This design was run with modified .lib files in place of the original ASAP7 PDK's. Gate delays, capacitances and power were changed (see the excerpt below), so these are not the results of the original ASAP7. The PDK's .lef, .gds and wire RC files are unchanged.

File: config.mk
export PLATFORM = asap7
export DESIGN_NAME = gshare_inflight_predictor_flat
export DESIGN_NICKNAME = d
export VERILOG_FILES = /design/src/rtl/gshare_inflight_predictor_if.sv /design/src/rtl/gshare_inflight_predictor.sv /design/src/flat_wrapper.sv
export SDC_FILE = /design/constraint.sdc
export NUM_CORES = 1
export LEC_CHECK = 0
export ABC_AREA = 1
export CORE_UTILIZATION = 30
export CORNER = TC
export CTS_CLUSTER_DIAMETER = 8
export DETAILED_ROUTE_END_ITERATION = 16
export DONT_BUFFER_PORTS = 1
export HOLD_SLACK_MARGIN = 10.0
export PLACE_DENSITY_LB_ADDON = 0.05
export RECOVER_POWER = 25
export SYNTH_ARGS = -nofsm -noshare
export SYNTH_HDL_FRONTEND = slang
export SYNTH_SLANG_ARGS = --single-unit
export TC_NLDM_LIB_FILES = /design/modified/asap7sc7p5t_AO_RVT_TT_nldm_211120.lib /design/modified/asap7sc7p5t_INVBUF_RVT_TT_nldm_220122.lib /design/modified/asap7sc7p5t_OA_RVT_TT_nldm_211120.lib /design/modified/asap7sc7p5t_SIMPLE_RVT_TT_nldm_211120.lib /design/modified/asap7sc7p5t_SEQ_RVT_TT_nldm_220123.lib
File: constraint.sdc
# times in ps, capacitances in fF
create_clock -name clk -period 1220 [get_ports clk]
set_input_delay 244 -clock clk [delete_from_list [all_inputs] [get_ports clk]]
set_output_delay 244 -clock clk [all_outputs]
set_load 0.5 [all_outputs]
File: src/rtl/gshare_inflight_predictor_if.sv
// Fetch/resolve bundle between the front end and the gshare in-flight predictor.
interface gshare_inflight_predictor_if #(
    parameter int unsigned CNT_WIDTH = 2,
    parameter int unsigned OCC_WIDTH = 3
);
    logic                 stall;
    logic                 fetch_valid;
    logic [31:0]          fetch_pc;
    logic                 ready;
    logic                 pred_taken;
    logic [CNT_WIDTH-1:0] pred_count;
    logic                 resolve_valid;
    logic                 resolve_taken;
    logic                 mispredict;
    logic [OCC_WIDTH-1:0] inflight;
    logic                 err_underflow;

    modport master (
        output stall, fetch_valid, fetch_pc, resolve_valid, resolve_taken,
        input  ready, pred_taken, pred_count, mispredict, inflight, err_underflow
    );

    modport slave (
        input  stall, fetch_valid, fetch_pc, resolve_valid, resolve_taken,
        output ready, pred_taken, pred_count, mispredict, inflight, err_underflow
    );
endinterface

File: src/rtl/gshare_inflight_predictor.sv
// Gshare/bimodal direction predictor with a hardware init sweep and an in-order
// queue of unresolved predictions that restores speculative history on mispredict.
module gshare_inflight_predictor #(
    parameter int unsigned CNT_WIDTH    = 2,
    parameter int unsigned CNT_INIT     = 1,
    parameter int unsigned IDX_WIDTH    = 6,
    parameter int unsigned HIST_WIDTH   = 6,
    parameter int unsigned HASH_MODE    = 1,
    parameter int unsigned MAX_INFLIGHT = 4
) (
    input  logic                        clk,
    input  logic                        rst_n,
    gshare_inflight_predictor_if.slave  bus
);

    localparam int unsigned DEPTH = 2 ** IDX_WIDTH;
    localparam int unsigned PTR_W = $clog2(MAX_INFLIGHT);
    localparam int unsigned OCC_W = PTR_W + 1;
    localparam logic [CNT_WIDTH-1:0] CNT_MAX    = '1;
    localparam logic [IDX_WIDTH-1:0] SWEEP_LAST = '1;

    typedef enum logic {ST_INIT, ST_RUN} state_e;

    typedef struct packed {
        logic [IDX_WIDTH-1:0]  idx;
        logic [CNT_WIDTH-1:0]  cnt;
        logic [HIST_WIDTH-1:0] hist;
    } entry_t;

    logic [CNT_WIDTH-1:0]  table_q [DEPTH];
    entry_t                queue_q [MAX_INFLIGHT];

    state_e                state_q, state_d;
    logic [IDX_WIDTH-1:0]  sweep_q, sweep_d;
    logic [HIST_WIDTH-1:0] hist_q, hist_d;
    logic [PTR_W-1:0]      head_q, head_d, tail_q, tail_d;
    logic [OCC_W-1:0]      occ_q, occ_d;
    logic                  mis_q, mis_d;
    logic                  err_q, err_d;

    logic [IDX_WIDTH-1:0]  fetch_idx_c;
    logic [CNT_WIDTH-1:0]  pred_cnt_c;
    logic [CNT_WIDTH-1:0]  upd_cnt_c;
    entry_t                head_e_c;
    logic                  ready_c;
    logic                  pop_c;
    logic                  mis_now_c;
    logic                  accept_c;
    logic                  wr_en_c;
    logic [IDX_WIDTH-1:0]  wr_idx_c;
    logic [CNT_WIDTH-1:0]  wr_cnt_c;
    logic                  unused_c;

    // Fetch index, asynchronous table read and resolve qualification.
    always_comb begin
        fetch_idx_c = bus.fetch_pc[IDX_WIDTH+1:2];
        if (HASH_MODE != 0) begin
            fetch_idx_c = fetch_idx_c ^ IDX_WIDTH'(hist_q);
        end
        pred_cnt_c = table_q[fetch_idx_c];
        head_e_c   = queue_q[head_q];
        ready_c    = (state_q == ST_RUN) && (occ_q < OCC_W'(MAX_INFLIGHT));
        pop_c      = (state_q == ST_RUN) && bus.resolve_valid && (occ_q != '0);
        mis_now_c  = pop_c && (bus.resolve_taken != head_e_c.cnt[CNT_WIDTH-1]);
        accept_c   = bus.fetch_valid && ready_c && !bus.stall && !mis_now_c;
    end

    // Saturating training value for the resolving entry.
    always_comb begin
        upd_cnt_c = head_e_c.cnt;
        if (bus.resolve_taken) begin
            if (head_e_c.cnt != CNT_MAX) upd_cnt_c = head_e_c.cnt + CNT_WIDTH'(1);
        end else begin
            if (head_e_c.cnt != '0) upd_cnt_c = head_e_c.cnt - CNT_WIDTH'(1);
        end
    end

    // Next-state logic: init sweep, then speculative push / in-order resolve.
    always_comb begin
        state_d  = state_q;
        sweep_d  = sweep_q;
        hist_d   = hist_q;
        head_d   = head_q;
        tail_d   = tail_q;
        occ_d    = occ_q;
        mis_d    = 1'b0;
        err_d    = err_q;
        wr_en_c  = 1'b0;
        wr_idx_c = sweep_q;
        wr_cnt_c = CNT_WIDTH'(CNT_INIT);

        case (state_q)
            ST_INIT: begin
                wr_en_c = 1'b1;
                sweep_d = sweep_q + IDX_WIDTH'(1);
                if (sweep_q == SWEEP_LAST) state_d = ST_RUN;
            end
            ST_RUN: begin
                mis_d = mis_now_c;
                if (bus.resolve_valid && (occ_q == '0)) err_d = 1'b1;
                if (pop_c) begin
                    wr_en_c  = 1'b1;
                    wr_idx_c = head_e_c.idx;
                    wr_cnt_c = upd_cnt_c;
                end
                if (mis_now_c) begin
                    // Rebuild history from the snapshot taken when the branch was fetched.
                    hist_d = {head_e_c.hist[HIST_WIDTH-2:0], bus.resolve_taken};
                    head_d = '0;
                    tail_d = '0;
                    occ_d  = '0;
                end else begin
                    if (accept_c) begin
                        hist_d = {hist_q[HIST_WIDTH-2:0], pred_cnt_c[CNT_WIDTH-1]};
                        tail_d = tail_q + PTR_W'(1);
                    end
                    if (pop_c) head_d = head_q + PTR_W'(1);
                    occ_d = occ_q + OCC_W'(accept_c) - OCC_W'(pop_c);
                end
            end
            default: state_d = ST_INIT;
        endcase
    end

    // Control state register.
    always_ff @(posedge clk) begin
        if (!rst_n) begin
            state_q <= ST_INIT;
            sweep_q <= '0;
            hist_q  <= '0;
            head_q  <= '0;
            tail_q  <= '0;
            occ_q   <= '0;
            mis_q   <= 1'b0;
            err_q   <= 1'b0;
        end else begin
            state_q <= state_d;
            sweep_q <= sweep_d;
            hist_q  <= hist_d;
            head_q  <= head_d;
            tail_q  <= tail_d;
            occ_q   <= occ_d;
            mis_q   <= mis_d;
            err_q   <= err_d;
        end
    end

    // Counter table and in-flight queue storage; contents are set by the sweep/pushes.
    always_ff @(posedge clk) begin
        if (rst_n && wr_en_c) begin
            table_q[wr_idx_c] <= wr_cnt_c;
        end
        if (rst_n && accept_c) begin
            queue_q[tail_q] <= '{idx: fetch_idx_c, cnt: pred_cnt_c, hist: hist_q};
        end
    end

    assign bus.ready         = ready_c;
    assign bus.pred_count    = pred_cnt_c;
    assign bus.pred_taken    = pred_cnt_c[CNT_WIDTH-1];
    assign bus.mispredict    = mis_q;
    assign bus.inflight      = occ_q;
    assign bus.err_underflow = err_q;

    assign unused_c = ^{bus.fetch_pc[31:IDX_WIDTH+2], bus.fetch_pc[1:0],
                        head_e_c.hist[HIST_WIDTH-1]};

endmodule

File: src/flat_wrapper.sv
// flat-port wrapper written by rule: the top's interface ports become plain ports
module gshare_inflight_predictor_flat 
#(
    parameter int unsigned CNT_WIDTH    = 2,
    parameter int unsigned CNT_INIT     = 1,
    parameter int unsigned IDX_WIDTH    = 6,
    parameter int unsigned HIST_WIDTH   = 6,
    parameter int unsigned HASH_MODE    = 1,
    parameter int unsigned MAX_INFLIGHT = 4
)
  (clk, rst_n, bus_stall, bus_fetch_valid, bus_fetch_pc, bus_resolve_valid, bus_resolve_taken, bus_ready, bus_pred_taken, bus_pred_count, bus_mispredict, bus_inflight, bus_err_underflow);
  gshare_inflight_predictor_if #(.CNT_WIDTH(CNT_WIDTH), .OCC_WIDTH((3))) bus_i ();
  input  logic clk;
  input  logic rst_n;
  input wire logic [$bits(bus_i.stall)-1:0] bus_stall;
  input wire logic [$bits(bus_i.fetch_valid)-1:0] bus_fetch_valid;
  input wire logic [$bits(bus_i.fetch_pc)-1:0] bus_fetch_pc;
  input wire logic [$bits(bus_i.resolve_valid)-1:0] bus_resolve_valid;
  input wire logic [$bits(bus_i.resolve_taken)-1:0] bus_resolve_taken;
  output wire logic [$bits(bus_i.ready)-1:0] bus_ready;
  output wire logic [$bits(bus_i.pred_taken)-1:0] bus_pred_taken;
  output wire logic [$bits(bus_i.pred_count)-1:0] bus_pred_count;
  output wire logic [$bits(bus_i.mispredict)-1:0] bus_mispredict;
  output wire logic [$bits(bus_i.inflight)-1:0] bus_inflight;
  output wire logic [$bits(bus_i.err_underflow)-1:0] bus_err_underflow;
  assign bus_i.stall = bus_stall;
  assign bus_i.fetch_valid = bus_fetch_valid;
  assign bus_i.fetch_pc = bus_fetch_pc;
  assign bus_i.resolve_valid = bus_resolve_valid;
  assign bus_i.resolve_taken = bus_resolve_taken;
  assign bus_ready = bus_i.ready;
  assign bus_pred_taken = bus_i.pred_taken;
  assign bus_pred_count = bus_i.pred_count;
  assign bus_mispredict = bus_i.mispredict;
  assign bus_inflight = bus_i.inflight;
  assign bus_err_underflow = bus_i.err_underflow;
  gshare_inflight_predictor #(.CNT_WIDTH(CNT_WIDTH), .CNT_INIT(CNT_INIT), .IDX_WIDTH(IDX_WIDTH), .HIST_WIDTH(HIST_WIDTH), .HASH_MODE(HASH_MODE), .MAX_INFLIGHT(MAX_INFLIGHT)) u_core (.clk(clk), .rst_n(rst_n), .bus(bus_i));
endmodule
File: asap7_excerpts/config.mk
# Some lines of asap7/config.mk
# The design's config.mk overrides what is set with ?=.
export DONT_USE_CELLS          = *x1p*_ASAP7* *xp*_ASAP7*
export DONT_USE_CELLS          += SDF* ICG*
export IO_PLACER_H             ?= M4
export IO_PLACER_V             ?= M5
export PLACE_DENSITY ?= 0.60
export MIN_ROUTING_LAYER       ?= M2
export MIN_CLK_ROUTING_LAYER   ?= M4
export MAX_ROUTING_LAYER       ?= M7
File: asap7_excerpts/tech.lef
# Some lines of asap7/lef/asap7_tech_1x_201209.lef
LAYER M2
  TYPE ROUTING ;
  DIRECTION HORIZONTAL ;
  WIDTH 0.018 ;
  PITCH 0.045 0.036 ;
END M2
LAYER M3
  TYPE ROUTING ;
  DIRECTION VERTICAL ;
  PITCH 0.036 ;
  WIDTH 0.018 ;
END M3
LAYER M4
  TYPE ROUTING ;
  DIRECTION HORIZONTAL ;
  PITCH 0.048 ;
  WIDTH 0.024 ;
END M4
LAYER M5
  TYPE ROUTING ;
  DIRECTION VERTICAL ;
  PITCH 0.048 ;
  WIDTH 0.024 ;
END M5
LAYER M6
  TYPE ROUTING ;
  DIRECTION HORIZONTAL ;
  PITCH 0.064 ;
  WIDTH 0.032 ;
END M6
LAYER M7
  TYPE ROUTING ;
  DIRECTION VERTICAL ;
  PITCH 0.064 ;
  WIDTH 0.032 ;
  TYPE ROUTING ;
  DIRECTION VERTICAL ;
END M7
# Some lines of asap7/lef/asap7sc7p5t_28_R_1x_220121a.lef
SITE asap7sc7p5t
  CLASS CORE ;
  SIZE 0.054 BY 0.270 ;
END asap7sc7p5t
File: asap7_excerpts/setRC.tcl
# Some lines of asap7/setRC.tcl
# kohm/um and fF/um, for estimates until the routed wires are extracted.
set_layer_rc -layer M2 -resistance 4.62311E-02 -capacitance 1.84542E-01
set_layer_rc -layer M3 -resistance 3.63251E-02 -capacitance 1.53955E-01
set_layer_rc -layer M4 -resistance 2.03083E-02 -capacitance 1.89434E-01
set_layer_rc -layer M5 -resistance 1.93005E-02 -capacitance 1.71593E-01
set_layer_rc -layer M6 -resistance 1.18619E-02 -capacitance 1.76146E-01
set_layer_rc -layer M7 -resistance 1.25311E-02 -capacitance 1.47030E-01
set_wire_rc -signal -resistance 3.23151E-02 -capacitance 1.73323E-01
set_wire_rc -clock -resistance 5.13971E-02 -capacitance 1.44549E-01
File: asap7_excerpts/modified/cells.lib
/* Modified .lib (not the original ASAP7 values) */
/* An excerpt, not the whole library; the values are the modified ones that the flow read. It holds,
   for a selection of cell families, the type with the most total area after synthesis of the first
   run. Some cells of the worst setup path after synthesis of the first run are included. Delay
   tables are given for some arcs of that path, cut to the rows and columns near its slews and
   loads. Of an arc's conditions, only those that set its delay on the path are kept. Further tables
   are examples, with their first few index points only. All files have the units and conditions of
   the first. Everything else is left out. */
/* /design/modified/asap7sc7p5t_AO_RVT_TT_nldm_211120.lib (modified) */
library (asap7sc7p5t_AO_RVT_TT_nldm_211120) {
  delay_model : table_lookup;
  capacitive_load_unit (1,ff);
  leakage_power_unit : "1pW";
  time_unit : "1ps";
  voltage_unit : "1V";
  nom_voltage : 0.7;
  lu_table_template (delay_template_7x7_x1) {
    variable_1 : input_net_transition;
    variable_2 : total_output_net_capacitance;
  }
  cell (AOI21x1_ASAP7_75t_R) {
    area : 0.11664;
    leakage_power () {
      value : 105.376;
    }
    pin (Y) {
      direction : output;
      function : "(!A1 * !B) + (!A2 * !B)";
      timing () {
        related_pin : "A1";
        timing_sense : negative_unate;
        timing_type : combinational;
        cell_rise (delay_template_7x7_x1) {
          index_1 ("5, 10, 20");
          index_2 ("0.36, 0.72, 1.44");
          values ( \
            "10.6089, 12.593, 16.4052", \
            "12.2283, 14.1935, 18.0285", \
            "14.6445, 17.0102, 21.272" \
          );
        }
      }
    }
    pin (A1) {
      direction : input;
      capacitance : 1.26827;
      rise_capacitance : 1.25267;
      fall_capacitance : 1.26827;
    }
    pin (A2) {
      direction : input;
      capacitance : 1.09815;
      rise_capacitance : 1.09815;
      fall_capacitance : 1.09721;
    }
    pin (B) {
      direction : input;
      capacitance : 1.29318;
      rise_capacitance : 1.29318;
      fall_capacitance : 1.29094;
    }
  }
}
/* /design/modified/asap7sc7p5t_INVBUF_RVT_TT_nldm_220122.lib (modified) */
library (asap7sc7p5t_INVBUF_RVT_TT_nldm_211120) {
  lu_table_template (delay_template_7x7_x1) {
    variable_1 : input_net_transition;
    variable_2 : total_output_net_capacitance;
  }
  cell (BUFx2_ASAP7_75t_R) {
    area : 0.0729;
    leakage_power () {
      value : 156.89;
    }
    pin (Y) {
      direction : output;
      function : "A";
      timing () {
        related_pin : "A";
        timing_sense : positive_unate;
        timing_type : combinational;
        cell_rise (delay_template_7x7_x1) {
          index_1 ("40, 80, 160");
          index_2 ("5.76, 11.52");
          values ( \
            "46.7749, 61.3329", \
            "56.2149, 70.8512", \
            "68.9183, 83.5894" \
          );
        }
        cell_fall (delay_template_7x7_x1) {
          index_1 ("5, 10, 20, 40");
          index_2 ("1.44, 2.88");
          values ( \
            "23.2709, 27.1123", \
            "25.3944, 29.2631", \
            "30.0312, 33.7921", \
            "38.1418, 42.1112" \
          );
        }
      }
    }
    pin (A) {
      direction : input;
      capacitance : 0.55565;
      rise_capacitance : 0.55565;
      fall_capacitance : 0.555599;
    }
  }
  cell (INVx1_ASAP7_75t_R) {
    area : 0.04374;
    leakage_power () {
      value : 74.6918;
    }
    pin (Y) {
      direction : output;
      function : "!A";
      timing () {
        related_pin : "A";
        timing_sense : negative_unate;
        timing_type : combinational;
        cell_rise (delay_template_7x7_x1) {
          index_1 ("20, 40");
          index_2 ("5.76, 11.52");
          values ( \
            "35.3787, 59.9956", \
            "43.5585, 68.1392" \
          );
        }
        cell_fall (delay_template_7x7_x1) {
          index_1 ("20, 40");
          index_2 ("0.72, 1.44");
          values ( \
            "11.0156, 14.578", \
            "14.4632, 19.4266" \
          );
        }
      }
    }
    pin (A) {
      direction : input;
      capacitance : 0.632327;
      rise_capacitance : 0.632327;
      fall_capacitance : 0.63204;
    }
  }
}
/* /design/modified/asap7sc7p5t_OA_RVT_TT_nldm_211120.lib (modified) */
library (asap7sc7p5t_OA_RVT_TT_nldm_211120) {
  lu_table_template (delay_template_7x7_x1) {
    variable_1 : input_net_transition;
    variable_2 : total_output_net_capacitance;
  }
  cell (OAI21x1_ASAP7_75t_R) {
    area : 0.11664;
    leakage_power () {
      value : 126.077;
    }
    pin (Y) {
      direction : output;
      function : "(!A1 * !A2) + (!B)";
      timing () {
        related_pin : "A1";
        timing_sense : negative_unate;
        timing_type : combinational;
        cell_rise (delay_template_7x7_x1) {
          index_1 ("5, 10");
          index_2 ("0.72, 1.44");
          values ( \
            "12.8112, 16.3449", \
            "14.6923, 18.2615" \
          );
        }
      }
    }
    pin (A1) {
      direction : input;
      capacitance : 1.24589;
      rise_capacitance : 1.24589;
      fall_capacitance : 1.2287;
    }
    pin (A2) {
      direction : input;
      capacitance : 1.0668;
      rise_capacitance : 1.0668;
      fall_capacitance : 1.06671;
    }
    pin (B) {
      direction : input;
      capacitance : 1.40077;
      rise_capacitance : 1.39838;
      fall_capacitance : 1.40077;
    }
  }
}
/* /design/modified/asap7sc7p5t_SIMPLE_RVT_TT_nldm_211120.lib (modified) */
library (asap7sc7p5t_SIMPLE_RVT_TT_nldm_211120) {
  lu_table_template (delay_template_7x7_x1) {
    variable_1 : input_net_transition;
    variable_2 : total_output_net_capacitance;
  }
  power_lut_template (power_template_7x7_x1) {
    variable_1 : input_transition_time;
    variable_2 : total_output_net_capacitance;
  }
  cell (AND3x1_ASAP7_75t_R) {
    area : 0.08748;
    leakage_power () {
      value : 86.6536;
    }
    pin (Y) {
      direction : output;
      function : "(A * B * C)";
      timing () {
        related_pin : "A";
        timing_sense : positive_unate;
        timing_type : combinational;
        cell_rise (delay_template_7x7_x1) {
          index_1 ("5, 10");
          index_2 ("0.72, 1.44, 2.88");
          values ( \
            "30.6645, 35.9598, 45.0159", \
            "32.4786, 37.8402, 46.7922" \
          );
        }
      }
    }
    pin (A) {
      direction : input;
      capacitance : 0.678218;
      rise_capacitance : 0.677467;
      fall_capacitance : 0.678218;
    }
    pin (B) {
      direction : input;
      capacitance : 0.635967;
      rise_capacitance : 0.635967;
      fall_capacitance : 0.622266;
    }
    pin (C) {
      direction : input;
      capacitance : 0.635133;
      rise_capacitance : 0.635133;
      fall_capacitance : 0.620169;
    }
  }
  cell (NAND2x1_ASAP7_75t_R) {
    area : 0.08748;
    leakage_power () {
      value : 72.076;
    }
    pin (Y) {
      direction : output;
      function : "(!A) + (!B)";
      timing () {
        related_pin : "A";
        timing_sense : negative_unate;
        timing_type : combinational;
        cell_rise (delay_template_7x7_x1) {
          index_1 ("5, 10, 20");
          index_2 ("0.72, 1.44, 2.88");
          values ( \
            "11.5186, 14.8088, 21.2263", \
            "13.4227, 16.8209, 23.217", \
            "17.4833, 20.8175, 27.2928" \
          );
        }
      }
      internal_power () {
        related_pin : "B";
        rise_power (power_template_7x7_x1) {
          index_1 ("5, 10, 20");
          index_2 ("0.72, 1.44, 2.88");
          values ( \
            "0.193895, 0.201608, 0.207855", \
            "0.186267, 0.19231, 0.1993", \
            "0.178721, 0.183319, 0.190284" \
          );
        }
      }
    }
    pin (A) {
      direction : input;
      capacitance : 1.20802;
      rise_capacitance : 1.20802;
      fall_capacitance : 1.16384;
    }
    pin (B) {
      direction : input;
      capacitance : 1.2082;
      rise_capacitance : 1.20639;
      fall_capacitance : 1.2082;
    }
  }
  cell (NOR2x1_ASAP7_75t_R) {
    area : 0.08748;
    leakage_power () {
      value : 67.2915;
    }
    pin (Y) {
      direction : output;
      function : "(!A * !B)";
      internal_power () {
        related_pin : "B";
        rise_power (power_template_7x7_x1) {
          index_1 ("5, 10");
          index_2 ("0.72, 1.44, 2.88");
          values ( \
            "0.305629, 0.311618, 0.315922", \
            "0.295939, 0.305156, 0.307712" \
          );
        }
      }
    }
    pin (A) {
      direction : input;
      capacitance : 0.901224;
      rise_capacitance : 0.867369;
      fall_capacitance : 0.901224;
    }
    pin (B) {
      direction : input;
      capacitance : 0.915462;
      rise_capacitance : 0.915462;
      fall_capacitance : 0.913239;
    }
  }
  cell (NOR3x1_ASAP7_75t_R) {
    area : 0.16038;
    pin (Y) {
      direction : output;
      function : "(!A * !B * !C)";
      timing () {
        related_pin : "A";
        timing_sense : negative_unate;
        timing_type : combinational;
        cell_rise (delay_template_7x7_x1) {
          index_1 ("20, 40");
          index_2 ("0.72, 1.44");
          values ( \
            "12.5197, 15.945", \
            "15.6433, 19.8987" \
          );
        }
      }
      timing () {
        related_pin : "B";
        timing_sense : negative_unate;
        timing_type : combinational;
        cell_fall (delay_template_7x7_x1) {
          index_1 ("20, 40");
          index_2 ("0.72, 1.44, 2.88, 5.76");
          values ( \
            "14.9722, 17.5148, 22.2381, 31.5025", \
            "19.8977, 23.164, 28.9986, 38.4694" \
          );
        }
      }
    }
    pin (A) {
      direction : input;
      capacitance : 1.18426;
      rise_capacitance : 1.18426;
      fall_capacitance : 1.18148;
    }
    pin (B) {
      direction : input;
      capacitance : 1.15039;
      rise_capacitance : 1.10427;
      fall_capacitance : 1.15039;
    }
    pin (C) {
      direction : input;
      capacitance : 1.11168;
      rise_capacitance : 1.06069;
      fall_capacitance : 1.11168;
    }
  }
  cell (OR3x2_ASAP7_75t_R) {
    area : 0.10206;
    leakage_power () {
      value : 183.401;
    }
    pin (Y) {
      direction : output;
      function : "(A) + (B) + (C)";
      timing () {
        related_pin : "A";
        timing_sense : positive_unate;
        timing_type : combinational;
        cell_rise (delay_template_7x7_x1) {
          index_1 ("5, 10");
          index_2 ("1.44, 2.88");
          values ( \
            "18.8694, 22.8629", \
            "21.0396, 25.025" \
          );
        }
      }
    }
    pin (A) {
      direction : input;
      capacitance : 0.709752;
      rise_capacitance : 0.709752;
      fall_capacitance : 0.70886;
    }
    pin (B) {
      direction : input;
      capacitance : 0.661334;
      rise_capacitance : 0.647689;
      fall_capacitance : 0.661334;
    }
    pin (C) {
      direction : input;
      capacitance : 0.696564;
      rise_capacitance : 0.682674;
      fall_capacitance : 0.696564;
    }
  }
  cell (XOR2x2_ASAP7_75t_R) {
    area : 0.16038;
    leakage_power () {
      value : 208.187;
    }
    pin (Y) {
      direction : output;
      function : "(A * !B) + (!A * B)";
      timing () {
        related_pin : "B";
        timing_sense : positive_unate;
        timing_type : combinational;
        when : "!A";
        cell_fall (delay_template_7x7_x1) {
          index_1 ("5, 10, 20");
          index_2 ("2.88, 5.76");
          values ( \
            "42.5166, 50.9029", \
            "44.3998, 52.8024", \
            "48.1668, 56.5548" \
          );
        }
      }
    }
    pin (A) {
      direction : input;
      capacitance : 0.828753;
      rise_capacitance : 0.755232;
      fall_capacitance : 0.828753;
    }
    pin (B) {
      direction : input;
      capacitance : 0.874828;
      rise_capacitance : 0.874828;
      fall_capacitance : 0.867903;
    }
  }
}
/* /design/modified/asap7sc7p5t_SEQ_RVT_TT_nldm_220123.lib (modified) */
library (asap7sc7p5t_SEQ_RVT_TT_nldm_220123) {
  lu_table_template (delay_template_7x7) {
    variable_1 : input_net_transition;
    variable_2 : total_output_net_capacitance;
  }
  power_lut_template (passive_power_template_7x1) {
    variable_1 : input_transition_time;
  }
  cell (DFFHQNx1_ASAP7_75t_R) {
    area : 0.2916;
    leakage_power () {
      value : 199.871;
    }
    pin (QN) {
      direction : output;
      function : "IQN";
      timing () {
        related_pin : "CLK";
        timing_sense : non_unate;
        timing_type : rising_edge;
        cell_rise (delay_template_7x7) {
          index_1 ("5, 10, 20");
          index_2 ("0.72, 1.44, 2.88");
          values ( \
            "55.7939, 61.5926, 71.0369", \
            "57.8474, 63.6527, 73.0991", \
            "61.7248, 67.5318, 76.9771" \
          );
        }
      }
    }
    pin (CLK) {
      direction : input;
      capacitance : 0.441504;
      rise_capacitance : 0.441254;
      fall_capacitance : 0.441504;
      internal_power () {
        when : "(!D * !QN)";
        fall_power (passive_power_template_7x1) {
          index_1 ("5, 10");
          values ( \
            "0.682866, 0.678782" \
          );
        }
      }
    }
    pin (D) {
      direction : input;
      capacitance : 0.519704;
      rise_capacitance : 0.519704;
      fall_capacitance : 0.516807;
    }
    ff (IQN,IQNN) {
      clocked_on : "CLK";
      next_state : "!D";
    }
  }
}
The following results are with the modified .lib, not the original.
Word-level counts from Yosys, hierarchy flattened:

Memory sizes are Yosys's and may differ from the RTL's. A register that Yosys moved wholly into a read port is not among the register bits.
Cells that the tools add are included.

* RAM bits: 184
* input bits: 38
* output and inout bits: 9
* flip-flop bits (word level): 22
* memories: 2
* word-level logic and storage cells: 68

* bitwise logic cells: 2
* mux-type cells: 24
* equality and inequality tests: 3
* add/sub/neg operators: 7
* reduce and logical (&&, ||, !) cells: 21
* $lt $le $gt $ge: 1

Memories
* u_core.table_q: depth 64, width 2, read ports 1, clocked after Yosys merged registers in 0, wr ports 1, RTL line gshare_inflight_predictor.sv:30 `logic [CNT_WIDTH-1:0] table_q [DEPTH];`
* u_core.queue_q: depth 4, width 14, read ports 1, clocked after Yosys merged registers in 1, wr ports 1, RTL line gshare_inflight_predictor.sv:31 `entry_t queue_q [MAX_INFLIGHT];`

Operators with widths (number)
* two-way mux 6 bit: 4
* two-way mux 2 bit: 11
* logical AND 1 bit: 10
* AND reduction 2 bit: 4
* two-way mux 1 bit: 7
* adder 2 x 1 -> 2 bit (second input constant): 3
* adder 6 x 1 -> 6 bit (second input constant): 1
* == test 6 bit (second input constant): 1
* nonzero test 2 bit: 3
* bitwise XOR 6 bit: 1
* adder 3 x 1 -> 3 bit: 1
* zero test 3 bit: 1
* < comparator 3 bit (second input constant): 1
* two-way mux 3 bit: 1
* nonzero test 3 bit: 1
* subtractor 3 x 1 -> 3 bit: 1
* zero test 1 bit: 2
* inequality test 2 bit (second input constant): 1
* case mux 1 bit (2 select lines): 1
* subtractor 2 x 1 -> 2 bit (second input constant): 1
* inequality test 1 bit: 1
* NOT 1 bit: 1

Longest topological paths before layout:

Gate-level depths: netlist of the first run.

* depth in word-level cells: 8
* depth in mapped cells: 14

Least setup slack after synthesis of the first run:

OpenSTA, ideal clock, no wires.

* path kind: input-to-output
* start: input port bus_fetch_pc[3]
* end: output port bus_pred_count[1]
* slack: 395.3 ps
* path buffers: 2
* stages on the path: 11
* required time: 976.0 ps
* arrival: 580.7 ps
* cell sequence: XOR2x2 -> INVx1 -> BUFx2 -> NOR3x1 -> NOR3x1 -> NOR3x1 -> NOR3x1 -> NOR3x1 -> NOR2x1 -> INVx1 -> BUFx2

* word-level cells in the longest chain between the ends: 2

Ends and longest elaborated chain
* start: declaration: RTL line flat_wrapper.sv:17 `input wire logic [$bits(bus_i.fetch_pc)-1:0] bus_fetch_pc;`
* bitwise XOR 6 bit: RTL line gshare_inflight_predictor.sv:58 `fetch_idx_c = fetch_idx_c ^ IDX_WIDTH'(hist_q);`
* memory (64 x 2 bit)
* end: declaration: RTL line flat_wrapper.sv:22 `output wire logic [$bits(bus_i.pred_count)-1:0] bus_pred_count;`

No other way between the ends.

Worst setup path in the final report of the first run:

* start: register u_core.hist_q[0]
* end: output port bus_pred_count[1]

* word-level cells in the longest chain between the ends: 2

Ends and longest elaborated chain
* start: declaration: RTL line gshare_inflight_predictor.sv:35 `logic [HIST_WIDTH-1:0] hist_q, hist_d;`
* start signal: assignment: RTL line gshare_inflight_predictor.sv:139 `hist_q <= hist_d;`
* bitwise XOR 6 bit: RTL line gshare_inflight_predictor.sv:58
* memory (64 x 2 bit)

No other way between the ends.

Cells and area after synthesis of the first run, for the excerpt's cell types:

Instances and area
* DFFHQNx1: number 204, area 59.486 um^2
* NOR2x1: number 317, area 27.731 um^2
* NOR3x1: number 155, area 24.859 um^2
* NAND2x1: number 277, area 24.232 um^2
* OAI21x1: number 138, area 16.096 um^2
* INVx1: number 219, area 9.579 um^2
* AOI21x1: number 56, area 6.532 um^2
* BUFx2: number 43, area 3.135 um^2
* XOR2x2: number 7, area 1.123 um^2
* AND3x1: number 8, area 0.700 um^2
* OR3x2: number 1, area 0.102 um^2
* types not in the excerpt (22): number 163, area 18.779 um^2
* total: number 1588, area 192.354 um^2

Worst setup path after synthesis of the first run, arc by arc:

OpenSTA, ideal clock, no wires.

* path kind: input-to-output
* arrival at the input port: 244.0 ps

Arc by arc
* XOR2x2: timing arc B->Y, edge in and out fall->fall, input slew 0.0 ps, fanout 6, load capacitance 4.56 fF, arc delay 45.5 ps
* INVx1: timing arc A->Y, edge in and out fall->rise, input slew 32.2 ps, fanout 9, load capacitance 8.07 fF, arc delay 50.2 ps
* BUFx2: timing arc A->Y, edge in and out rise->rise, input slew 81.0 ps, fanout 10, load capacitance 10.61 fF, arc delay 68.7 ps
* NOR3x1: timing arc C->Y, edge in and out rise->fall, input slew 64.0 ps, fanout 1, load capacitance 1.18 fF, arc delay 29.3 ps
* NOR3x1: timing arc A->Y, edge in and out fall->rise, input slew 28.6 ps, fanout 1, load capacitance 1.10 fF, arc delay 15.9 ps
* NOR3x1: timing arc B->Y, edge in and out rise->fall, input slew 21.4 ps, fanout 1, load capacitance 1.18 fF, arc delay 17.0 ps
* NOR3x1: timing arc A->Y, edge in and out fall->rise, input slew 32.6 ps, fanout 1, load capacitance 1.10 fF, arc delay 16.6 ps
* NOR3x1: timing arc B->Y, edge in and out rise->fall, input slew 22.4 ps, fanout 5, load capacitance 5.35 fF, arc delay 31.0 ps
* NOR2x1: timing arc A->Y, edge in and out fall->rise, input slew 52.0 ps, fanout 2, load capacitance 1.70 fF, arc delay 22.8 ps
* INVx1: timing arc A->Y, edge in and out rise->fall, input slew 27.8 ps, fanout 2, load capacitance 1.06 fF, arc delay 14.3 ps
* BUFx2: timing arc A->Y, edge in and out fall->fall, input slew 15.3 ps, fanout 1, load capacitance 0.50 fF, arc delay 25.4 ps

* arrival: 580.7 ps
* required time: 976.0 ps
* slack: 395.3 ps

The following results are with the modified .lib, not the original.
==> summary by stage, run 1 <==
Status
The flow ran to the end, but the final reports show violations. The final reports fail on max-capacitance violations, max-slew violations.

Layout
The summed area of non-filler cells in the final layout is 206 um2. The synthesis-to-layout area growth is 7.07%. After filler insertion, the fill cell instance count of the layout stands at roughly 3100.

The storage element area is 59.5 um2. The number of antenna cells inserted is 0. The footprint of the multi-input gates is 113 um2. The post-route netlist has 11.2% of its cells at a drive strength greater than 1. At the end of the flow, the number of nets in the layout was 1581.

Synthesis
For this run, the number of Yosys warnings is 1. The commonest cells after synthesis are NOR2x1, NAND2x1, INVx1, DFFHQNx1, NOR3x1. The post-synthesis cell count is between 1500 and 2000. Counting flops with an async set or reset pin after synthesis yields a share of 0%. Ranked by total cell area, the synthesized netlist is headed by DFFHQNx1, NOR2x1, NOR3x1. The most repeated cell in the gate-level netlist after synthesis is NOR2x1. The post-synthesis net count is around 1600. Among all flip-flop cells after synthesis, the most frequent one is DFFHQNx1. Of the post-synthesis cell area, the dominant cell type holds 30.9%. Summed over all instances, the cell type with the most area after synthesis is DFFHQNx1. The mapped netlist covers 192 um2. In this run the mean area of a mapped cell was between 0.1 and 0.15 um2. In this run, synthesis produced a sequential element count of 204. Synthesis instantiated 33 different standard cells from the library. After synthesis, flip-flops and latches occupy between 30% and 40% of the total area.

Route
Dividing the detail-routed via count by the number of cells gives 6.49. The post-route M2 wirelength is 2.03 mm. The final route contains 11684 vias. The final wirelength is 4.36 mm. The number of DRC markers after the initial detailed-route iteration is between 90 and 100. After detailed routing, the M4 layer carries 142 um of wire. The first detailed-routing pass ran for 2 iterations.

The post-route antenna net violation count is 0. After detailed routing, the average wire length per cell comes to roughly 2.4 um. Summed over all nets, wire length on M3 after detailed routing comes to ~2.1 mm. In the routed design, unresolved DRC markers number 0.

Timing
The worst pin sits at a relative slew slack of -91.8%. The fmax is ~1.1 GHz. The worst-case clock skew is 17.2 ps. The worst path needs 948 ps of the cycle, external delays included. The number of hold violations in the final report is 0. The total count of max-transition violations in the final report is 88.

Setup repair after global routing left no endpoint under its margin. The setup violation total in the final timing report is 0. The measured slew at the worst slew-check pin is 614 ps.

After layout, the worst path uses 77.7% of the clock period. The accumulated negative setup slack is 0 ps.

Worst setup path
The worst setup path is launched from a flop. The class of the most critical setup path is flop to output port. Tracing the worst setup path back leads to its startpoint at u_core.hist_q[0]$_SDFFE_PN0P_. The signal arrival time at the worst endpoint is 704 ps. The termination of the worst setup path is bus_pred_count[1].

The worst register-to-register path has a setup slack of 291 ps. The most numerous cell type found on the critical path is NOR3x1. The endpoint of the worst register-to-register path is u_core.queue_q[0][6]$_DFFE_PP_.

The signal on the critical path passes through INVx2, NOR2x2, NOR2x2, BUFx6f, NOR2x1, NOR3x1, NOR3x1, NOR3x1, NOR3x1, NOR3x1, NOR2x1, INVx1. The slowest stage cell on the critical path is DFFHQNx1. Data on the critical path is required at its endpoint by 976 ps. In this run the worst path has a maximum fanout of 34. STA classifies the critical path endpoint as an output port.

The stage delay of the slowest cell on the critical path is 90 ps. Measured in cells, the most critical reg-to-reg path has a length of 10.

Global routing
Entering global routing, the biggest net connects 65 pins. The wire length of the first global-routing pass is about 6.5 mm. After global routing the overflow that remains totals 0. The number of global-route vias before repair was 10845. The global-route usage over all layers is 7.18%.

Die
The die boundary height is 27.3 um. Once the floorplan was initialized, standard cells occupied 30.3% of the core. The full die area is 746 um2. The horizontal extent of the die is ~27 um. 47 I/O pins were placed. The area inside the core boundary is ~630 um2. The total number of placement rows is 93.

Placement
Port buffering added 0 buffers. Detailed placement ended at an HPWL of 2.63 mm. The congestion estimate from routability-driven global placement came to ~0.52. Summing all placed instances gives a cell area of ~190 um2.

Clock network
Buffers inserted during clock tree synthesis total 31. CTS built an H-tree with a depth of 1. The TritonCTS sink count is 204. The clock latency on the worst-skew pair is 135 ps. In this run the post-CTS setup repair buffer count came out at 0.

TritonCTS built the clock tree. The root buffer cell chosen for the clock tree is BUFx8. The maximum number of buffers from clock root to sink is 3.

The clock-pin slew on the worst setup and hold paths is 16 ps. Gates resized during post-CTS repair numbered 0. After clock tree synthesis, the flow added hold-fix buffers numbering 0.

Min path
The class of the worst hold path is flop to flop.

Run
The max-cap check violation count is 1.

Pwr
The total leakage power is roughly 160 nW. The power density over cell area is between 3000 and 4000 mW/mm2. Power comes to 0.793 mW. The maximum VDD drop is 1.73 mV.
kinds of logic after synthesis:
kind of cell | count (synthesis) | synth area share (%)
and+or+nand+nor | 793 | 43.1
AOI/OAI and AO/OA | 258 | 15.2
buffers and inverters | 324 | 10.0
DFF | 204 | 30.9
xor gates and xnor gates | 9 | 0.750
cell type report:
cell class	instances	area share, %
Inverter	228	4.89
Clock inverter	16	0.821
Timing Repair Buffer	18	0.828
Multi-Input combinational cell	1060	55.1
Sequential cell	204	28.9
Tap cell	233	3.30
Clock buffer	42	6.22
state kept, by name, indices dropped and copies added (netlist names), named ones only:
register                  count
u_core.bus.inflight           3
u_core.bus.mispredict         1
u_core.tail_q                 2
u_core.bus.err_underflow      1
u_core.sweep_q                6
u_core.head_q                 2
u_core.table_q              128
u_core.hist_q                 6
u_core.state_q                1
u_core.queue_q               52
worst max-delay path: cells and delay by family (launching register included):
family | cells | cell delay [ps]
buffers and inverters | 3 | 144
flip-flops | 1 | 90
AND/OR/NAND/NOR | 9 | 308
layout by cell type (no fill, tap or decap), types with 2 or more instances in the layout:
cell type	instances
BUFx3	12
XOR2x2	7
AO21x2	2
XNOR2x2	2
AO21x1	7
AOI21x1	56
NOR2x1	317
OA21x2	53
INVx4	4
INVx1	222
NAND3x1	2
BUFx2	3
BUFx6f	3
INVx5	6
INVx2	5
AND5x1	2
BUFx10	2
DFFHQNx1	204
AND2x2	2
OAI21x1	138
INVx3	5
NAND2x2	10
AND3x1	8
BUFx16f	28
NOR2x2	14
NAND2x1	278
NOR3x1	156
BUFx8	7
BUFx24	5
worst min path at each step:
stage	from	cells past startpoint	to
3_5_place_dp	u_core.table_q[0][0]$_DFFE_PP_	1	u_core.table_q[0][0]$_DFFE_PP_
5_1_grt	u_core.table_q[56][0]$_DFFE_PP_	1	u_core.table_q[56][0]$_DFFE_PP_
4_1_cts	u_core.table_q[8][0]$_DFFE_PP_	1	u_core.table_q[8][0]$_DFFE_PP_
3_3_place_gp	u_core.table_q[0][0]$_DFFE_PP_	1	u_core.table_q[0][0]$_DFFE_PP_
6_report	u_core.table_q[8][0]$_DFFE_PP_	1	u_core.table_q[8][0]$_DFFE_PP_
2_1_floorplan	u_core.table_q[0][0]$_DFFE_PP_	1	u_core.table_q[0][0]$_DFFE_PP_
stage by stage:
step / instances / hold slack [ps] / worst slack [ps] / utilization, %
CTS: 1801 / 66.1 / 263 / 32.5
floorplan: 1588 / 62.6 / 395 / -
global route: 1801 / 67.8 / 227 / 32.5
finish: 1801 / 64.9 / 272 / 32.5
detailed placement: 1743 / 65.9 / 282 / 30.2
global placement: 1743 / 64.7 / 279 / 30.2
report_power, final:
part           leakage (nW)  switching [mW]  internal (mW)
Combinational          99.8          0.0284         0.0154
Clock                  25.9           0.112          0.393
Sequential             38.9         0.00113          0.242
routing by layer:
| layer | track usage, % | vias up | share of wire [%] |
|---|---|---|---|
| M3 | 14.8 | 198 | 49 |
| M7 | 0 | - | 0 |
| M2 | 17.8 | 6616 | 47 |
| M5 | 1.02 | 0 | 1.6 |
| M1 | - | 4809 | - |
| M6 | 0 | 0 | 0 |
| M4 | 1.06 | 61 | 3.3 |
(Power assumes the default switching activity.)
==> inputs of run 2 (changes only) <==
==> constraint.sdc (replaced) <==
# times in ps, capacitances in fF
create_clock -name clk -period 765 [get_ports clk]
set_input_delay 153 -clock clk [delete_from_list [all_inputs] [get_ports clk]]
set_output_delay 153 -clock clk [all_outputs]
set_load 0.5 [all_outputs]
The following results are with the modified .lib, not the original.
==> run 2 against run 1 <==
The run now ends clean. Clock skew decreased by 0.63 ps. Critical path depth decreased by 5. Clock-buffer cell count decreased by 3. Final cell count increased by 0.56%. First-iteration DRC count increased by 32%. Clock power increased by 31%. Critical endpoint is now u_core.queue_q[3][6]$_DFFE_PP_.
==> summary by stage, run 2 (synthesized netlist as in run 1, its figures left out) <==
Min path
The class of the worst hold path is input pin to flop. The number of stages on the worst hold path is 2. The worst hold path terminates at u_core.hist_q[0]$_SDFFE_PN0P_. In this run the most critical hold path is launched from rst_n.

Timing
The clock period minus worst slack is 733 ps. Across the routed clock network, the largest skew measured is 16.6 ps. The number of hold violations in the final report is 0. The headroom to the max-slew limit is 17.6%. The accumulated negative setup slack is 0 ps.

Setup repair after global routing left no endpoint under its margin. Static timing analysis puts the maximum clock frequency at 1.37 GHz. The total count of max-transition violations in the final report came to 0. The measured slew at the worst slew-check pin is 264 ps.

Setup violations remaining at the end of the flow were counted as 0. The share of the clock period used by the worst path after layout is 95.8%.

Layout
The largest registers in the layout are u_core.table_q: 128 flops, u_core.queue_q: 52 flops. In the layout the commonest cells are NOR2x1, NAND2x1, INVx1. The area growth from synthesis to layout is 6.53%. The fraction of layout instances using a drive strength above 1 is 11.8%.

The register containing the most flip-flops in the final layout is u_core.table_q. The most common cell after layout, fill and taps aside is NOR2x1. The core occupancy in the finished layout is approximately 32%. The final-stage net count is 1594.

The number of antenna diodes in the final layout is 0. The register with the most flip-flops in the layout has 128 of them.

Worst setup path
STA puts the critical path data required time at about 870 ps. For this design, the slowest cell found on the critical path is NOR3x1. Of all nets on the critical path, the largest fanout is 20.

The endpoint of the worst register-to-register path is u_core.queue_q[3][6]$_DFFE_PP_. The class of the most critical setup path is flop to flop. In this run the critical register-to-register path is launched from u_core.state_q$_SDFF_PN0_. The signal arrival time at the worst endpoint is 837 ps. STA classifies the critical path endpoint as a flop. On the worst path, the slowest cell contributes a delay of 156 ps.

The cell that appears most often on the critical path is NOR3x1. The number of buffers and inverters on the critical path is 2. The worst-case reg-to-reg path depth is 7.

Broken down by cell family, the worst path's largest delay share belongs to simple AND/OR/NAND/NOR gates. Traced cell by cell, the critical path runs through INVx1, NAND3x1, NOR3x1, NOR3x1, BUFx2, AOI21x1, NOR2x1. The kind of start point of the critical path is a flop. Setup slack on the worst reg-to-reg path comes out at 32 ps.

Global routing
The wire length of the first global-routing pass is 6.45 mm. The largest net degree at the start of global routing is 38. The number of global-route vias before repair is 10795.

Across every metal layer, demand over resource in global routing totals 7.11%. For this run the aggregate overflow at the end of global routing stands at 0.

Clock network
The TritonCTS sink count is 204. The clock latency on the worst-skew pair is 130 ps. In this run the clock root is driven by a BUFx8. The clock tree from TritonCTS is built.

The number of clock buffers added by TritonCTS is 28. The number of H-tree levels is 1. Post-CTS timing repair inserted 0 buffers for setup. The maximum number of buffers from clock root to sink is 3.

The clock-pin slew on the worst setup and hold paths is 16 ps.

Run
Across the run, the number of max-cap violations was 0.

Placement
The number of port buffers is 0. The post-detailed-placement half-perimeter wirelength is 2.73 mm. The congestion estimate from routability-driven global placement came to 0.532.

Die
Measured along the y axis, the die boundary spans 27.3 um. The die is 27.3 um wide. The area inside the core boundary is roughly 630 um2.

The count of pins on the block boundary is 47. The initialized floorplan defines 93 standard-cell rows. The die covers 746 um2. Once the floorplan was initialized, standard cells occupied 30.3% of the core.

Pwr
The maximum VDD drop is 2.91 mV. The power density over cell area is roughly 5500 mW/mm2. In this run the static leakage power is 164 nW.

Route
After detailed routing, the average wire length per cell comes to 2.42 um. For this run, design rule violations remaining after detail routing come to 0. The vias per cell is between 6 and 7. The final wirelength is roughly 4.4 mm. The total vias in the final route is between 10000 and 15000. The first-pass iteration count of the detailed router is 3. In this run, the number of DRC markers left after iteration 0 of detailed routing was 121. The post-route antenna net violation count is 0.

Status
The run finished with clean final reports.
[run 2: cell count changes in the layout (fill, tap and decap cells not counted), sizes merged]
| cell | change |
|---|---|
| INV | -2 |
| CKINVDC | -1 |
| BUF | +13 |
[run 2: final cells by class]
cell class	count	area [um2]
clock buffer	39	10.6
clock inverter	13	1.06
fill	3117	430
inverter	228	10.1
multi-input combinational	1060	113
sequential	204	59.5
tap	233	6.79
timing repair buffer	34	3.69
[run 2: per-stage QoR]
step | hold slack, ps | cells | area (um2) | worst slack (ps) | power [mW]
floorplan | 62.6 | 1588 | 192 | 122 | 0.465
global placement | 64.6 | 1759 | 194 | 87.5 | 0.473
detailed placement | 65.1 | 1759 | 194 | 85.2 | 0.473
CTS | 19.3 | 1811 | 205 | 3.65 | 1.14
global route | 19.3 | 1811 | 205 | 2.01 | 1.15
finish | 24.8 | 1811 | 205 | 32.4 | 1.13
[run 2: layer usage]
layer	vias to the layer above	wire (um)	track usage, %
M4	55	160	1.04
M1	4833	-	-
M7	-	0	0
M6	0	0	0
M3	232	2060	14.1
M5	0	68	1.04
M2	6641	2090	18.3
[run 2: timing repair]
action                                  in CTS  in global routing
hold buffers                                 0                  0
gates resized for setup                      5                  3
pin swaps                                    0                  0
cloned                                       0                  0
endpoints found under the setup margin       3                  3
[run 2: worst max path at each step]
| stage | end | startpoint | depth (start not counted) |
|---|---|---|---|
| 6_report | u_core.queue_q[3][6]$_DFFE_PP_ | u_core.state_q$_SDFF_PN0_ | 7 |
| 3_5_place_dp | bus_pred_taken | bus_fetch_pc[2] | 12 |
| 2_1_floorplan | bus_pred_count[1] | bus_fetch_pc[3] | 11 |
| 3_3_place_gp | bus_pred_count[1] | bus_fetch_pc[2] | 12 |
| 4_1_cts | bus_pred_taken | u_core.hist_q[0]$_SDFFE_PN0P_ | 12 |
| 5_1_grt | bus_pred_taken | u_core.hist_q[0]$_SDFFE_PN0P_ | 12 |
[run 2: power breakdown]
group,internal [mW],switching (mW),leakage [nW]
clock network,0.504,0.161,20.6
registers,0.386,0.00175,38.9
logic,0.0263,0.0456,104
total,0.917,0.209,164
==> inputs of run 3 (changes only) <==
--- a/config.mk
+++ b/config.mk
@@ -5,7 +5,6 @@
 export SDC_FILE = /design/constraint.sdc
 export NUM_CORES = 1
 export LEC_CHECK = 0
-export ABC_AREA = 1
 export CORE_UTILIZATION = 30
 export CORNER = TC
 export CTS_CLUSTER_DIAMETER = 8
The following results are with the modified .lib, not the original.
==> run 3 against run 2 <==
Hold slack better by 5.5 ps. Global-route usage up 0.15 points. First-iteration DRC count up 70%. Fmax down 0.96%. Non-clock buffer count down 3. Utilization up 0.39 points. Design area down 17%. Combinational power down 1%. Highest routed layer unchanged.
==> summary by stage, run 3 <==
Status
The run finished with clean final reports.

Synthesis
In this run the biggest area consumer among cell types represents 37.9% of the synthesized area. The synthesized design contains 204 register bits. The mean post-synth cell area is 0.131 um2. Counting flops with an async set or reset pin after synthesis yields a share of 0%.

The post-synthesis net count is 1235. The post-synthesis cell count is 1197. By area the synthesized netlist is led by DFFHQNx1, NAND2x1, OA21x2.

In this run, distinct cell masters in the synthesized netlist total 45. The area of the mapped netlist is 157 um2. The Yosys warning count is 1. The most common flop cell mapped by yosys is DFFHQNx1. Summed over all instances, the cell type with the most area after synthesis is DFFHQNx1. The sequential fraction of the synthesis area is 37.9%. The most repeated cell in the gate-level netlist after synthesis is NAND2x1. The commonest cells after synthesis are NAND2x1, DFFHQNx1, OA21x2, INVx1, OA211x2.

Worst setup path
For this run, the slowest stage of the critical path takes slightly below 100 ps. STA classifies the critical path startpoint as a flop. The buffer and inverter count on the worst path is 1. At the worst endpoint, the arrival time is 587 ps. The slowest stage cell on the critical path is DFFHQNx2. The critical path in this run is classified as flop to output port. Among cell families on the critical path, the largest total delay comes from compound AO/OA/AOI/OAI gates. At the worst endpoint, the required time is 612 ps. The worst setup path is captured at an output port. Traced cell by cell, the critical path runs through XOR2x2, BUFx4f, NAND2x1, AO33x2, OR4x1, AND4x2, OA222x2.

Of all nets on the critical path, the largest fanout is 14.

Run
The max-cap check violation count is 0.

Layout
The register with the most flip-flops in the layout has 128 of them. In the final layout, the registers with the most flip-flops are u_core.table_q: 128 flops, u_core.queue_q: 52 flops. For this run, the post-layout net count is 1210. Once layout is complete, the cells apart from fillers number 1360. The library cell used most frequently in the layout, excluding fill and tap cells, is NAND2x1. Leaving out fill and tap cells, the most frequent cells in the layout are NAND2x1, DFFHQNx1, OA21x2. Compared with the post-synthesis result, the final layout area differs by 7.74%.

The number of antenna cells inserted is 0. u_core.table_q holds more flip-flops than any other register. In the final layout, the share of cells above drive strength 1 is 37.5%.

Route
Summed over all nets, wire length on M4 after detailed routing comes to 129 um. The wire length per cell after detailed routing is 2.76 um. The first-pass iteration count of the detailed router is 3. The number of DRC markers after the initial detailed-route iteration is 206. The highest signal layer in the routed design is M5. Once detail routing completed, the nets flagged for antenna violations numbered 0. Wires add up to 3.76 mm. The total vias in the final route is ~10000. The post-route M2 wirelength is 1.69 mm.

The vias per cell is 7.38. The wire length on M3 is 1.83 mm. After detailed routing, the number of remaining DRC violations is 0.

Clock network
The clock tree from TritonCTS is built. The clock-pin slew on the worst setup and hold paths is between 15 and 20 ps. The number of hold buffers added after CTS is 0. In this run, CTS created clock tree buffers numbering 27.

The tree is rooted in a BUFx8. The clock reaches the later pin of the worst-skew pair after around 130 ps. The number of H-tree levels is 1. The TritonCTS sink count is 204. The maximum number of buffers from clock root to sink is 3.

Pwr
The analysis attributes to cell leakage a power of 153 nW. The power after layout is roughly 1.2 mW. The portion of total power attributed to sequential cells is 34.1%. The power dissipated by switching net loads is 0.212 mW. The switching power share of the total is 17.9%.

VDD sags by at most 2.04 mV. Of the total power, the clock network draws 59.9%. For this design the ratio of total power to cell area is 6990 mW/mm2.

The fraction of power consumed by combinational cells is ~6%. The cell internal power dissipation is 0.971 mW.

Timing
Setup repair after global routing left no endpoint under its margin. The worst-case clock skew is 13.6 ps. Static timing analysis puts the maximum clock frequency at around 1.4 GHz. Summed over all failing endpoints, the final setup total negative slack is 0 ps. The number of hold violations in the final report was 0. The share of the clock period used by the worst path after layout is between 90% and 100%.

The hold slack is 30.3 ps. Setup violations remaining at the end of the flow were counted as 0. Counting I/O delays and the setup requirement, the final critical path takes 740 ps. The total count of max-transition violations in the final report is 0. The headroom to the max-slew limit is approximately 25%.

The measured slew at the worst slew-check pin is around 240 ps.

Global routing
The first global-routing pass estimated 5.49 mm of wire. The global-route usage over all layers is 7.26%. Global routing finished with a remaining overflow of 0.

The number of global-route vias before repair is about 9000. The largest net degree at the start of global routing is 44.

Die
The full die area is 619 um2. The core region is 518 um2. The initial utilization of the core area, before any placement, comes to a little under a third.

47 I/O pins were placed. The die boundary height is approximately 25 um. The horizontal extent of the die is 24.9 um. Row generation in the floorplan step produced 84 rows.

Placement
The post-detailed-placement half-perimeter wirelength is 2.46 mm. The global placement routability congestion is 0.536. During placement, the flow inserted port buffers numbering 0.

Counting tap cells, the placed design contains a total of 1307 instances.

Min path
The path class of the tightest hold or removal check is input pin to flop.
==> run 3: worst paths after layout <==
path	start	endpoint	slack, ps	depth (start not counted)
worst min-delay path	rst_n	u_core.bus.inflight[0]$_SDFFE_PN0P_	30	1
worst max register to register	u_core.bus.inflight[0]$_SDFFE_PN0P_	u_core.table_q[47][1]$_DFFE_PP_	63	8
worst min register to register	u_core.queue_q[2][8]$_DFFE_PP_	u_core.queue_q[2][8]$_DFFE_PP_	81	2
worst max-delay path	u_core.hist_q[0]$_SDFFE_PN0P_	bus_pred_taken	25	7
==> run 3: worst register-to-register path, stage by stage (launching register included) <==
cell      delay, ps
DFFHQNx1         89
AND3x1           50
BUFx2            44
OR3x1           114
OA31x2           97
AND4x1          139
BUFx3            77
AND3x1           41
AO21x1           25
==> run 3: cells by family (layout without fill, tap and decap cells) <==
logic type / count (synthesis) / count (layout) / share of synthesized area, %
AOI/OAI and AO/OA: 335 / 335 / 25.7
xor gates and xnor gates: 14 / 14 / 1.45
adders and majority gates: 2 / 2 / 0.167
buffers and inverters: 167 / 162 / 7.89
DFF: 204 / 204 / 37.9
and+or+nand+nor: 475 / 475 / 27.0
==> run 3: repair_timing <==
action,4_1_cts,5_1_grt
gates resized for setup,7,1
pin swaps,1,1
setup buffers,2,2
setup endpoints to repair,3,3
==> run 3: cell type report <==
class | instances | area [um2]
clock buffers | 36 | 10.9
clock inverters | 13 | 2.26
fillers | 2425 | 349
inverters | 82 | 3.60
multi-input cells | 826 | 85.1
flip-flops and latches | 204 | 59.5
well taps | 168 | 4.90
repair buffers | 31 | 2.97
==> run 3: per-stage QoR <==
step	cell area (um2)	util (%)	setup WS (ps)
finish	169	32.7	25.3
global route	169	32.7	1.20
CTS	169	32.7	7.96
detailed placement	156	30.1	90.8
global placement	156	30.1	88.8
floorplan	157	-	127
==> run 3: per-layer routing <==
layer / track usage, % / vias to the layer above
M1: - / 4007
M2: 17.3 / 5704
M3: 15.0 / 266
M4: 1.24 / 61
M5: 1.56 / 0
M6: 0 / 0
M7: 0 / -
==> run 3: power by group through the flow <==
stage                     Sequential (mW)  Clock [mW]  Combinational [mW]
after floorplan                     0.414           0              0.0716
after global placement              0.415           0              0.0704
after detailed placement            0.415           0              0.0705
after CTS                           0.403       0.718              0.0714
after global routing                0.403       0.731              0.0744
final                               0.403       0.709              0.0710
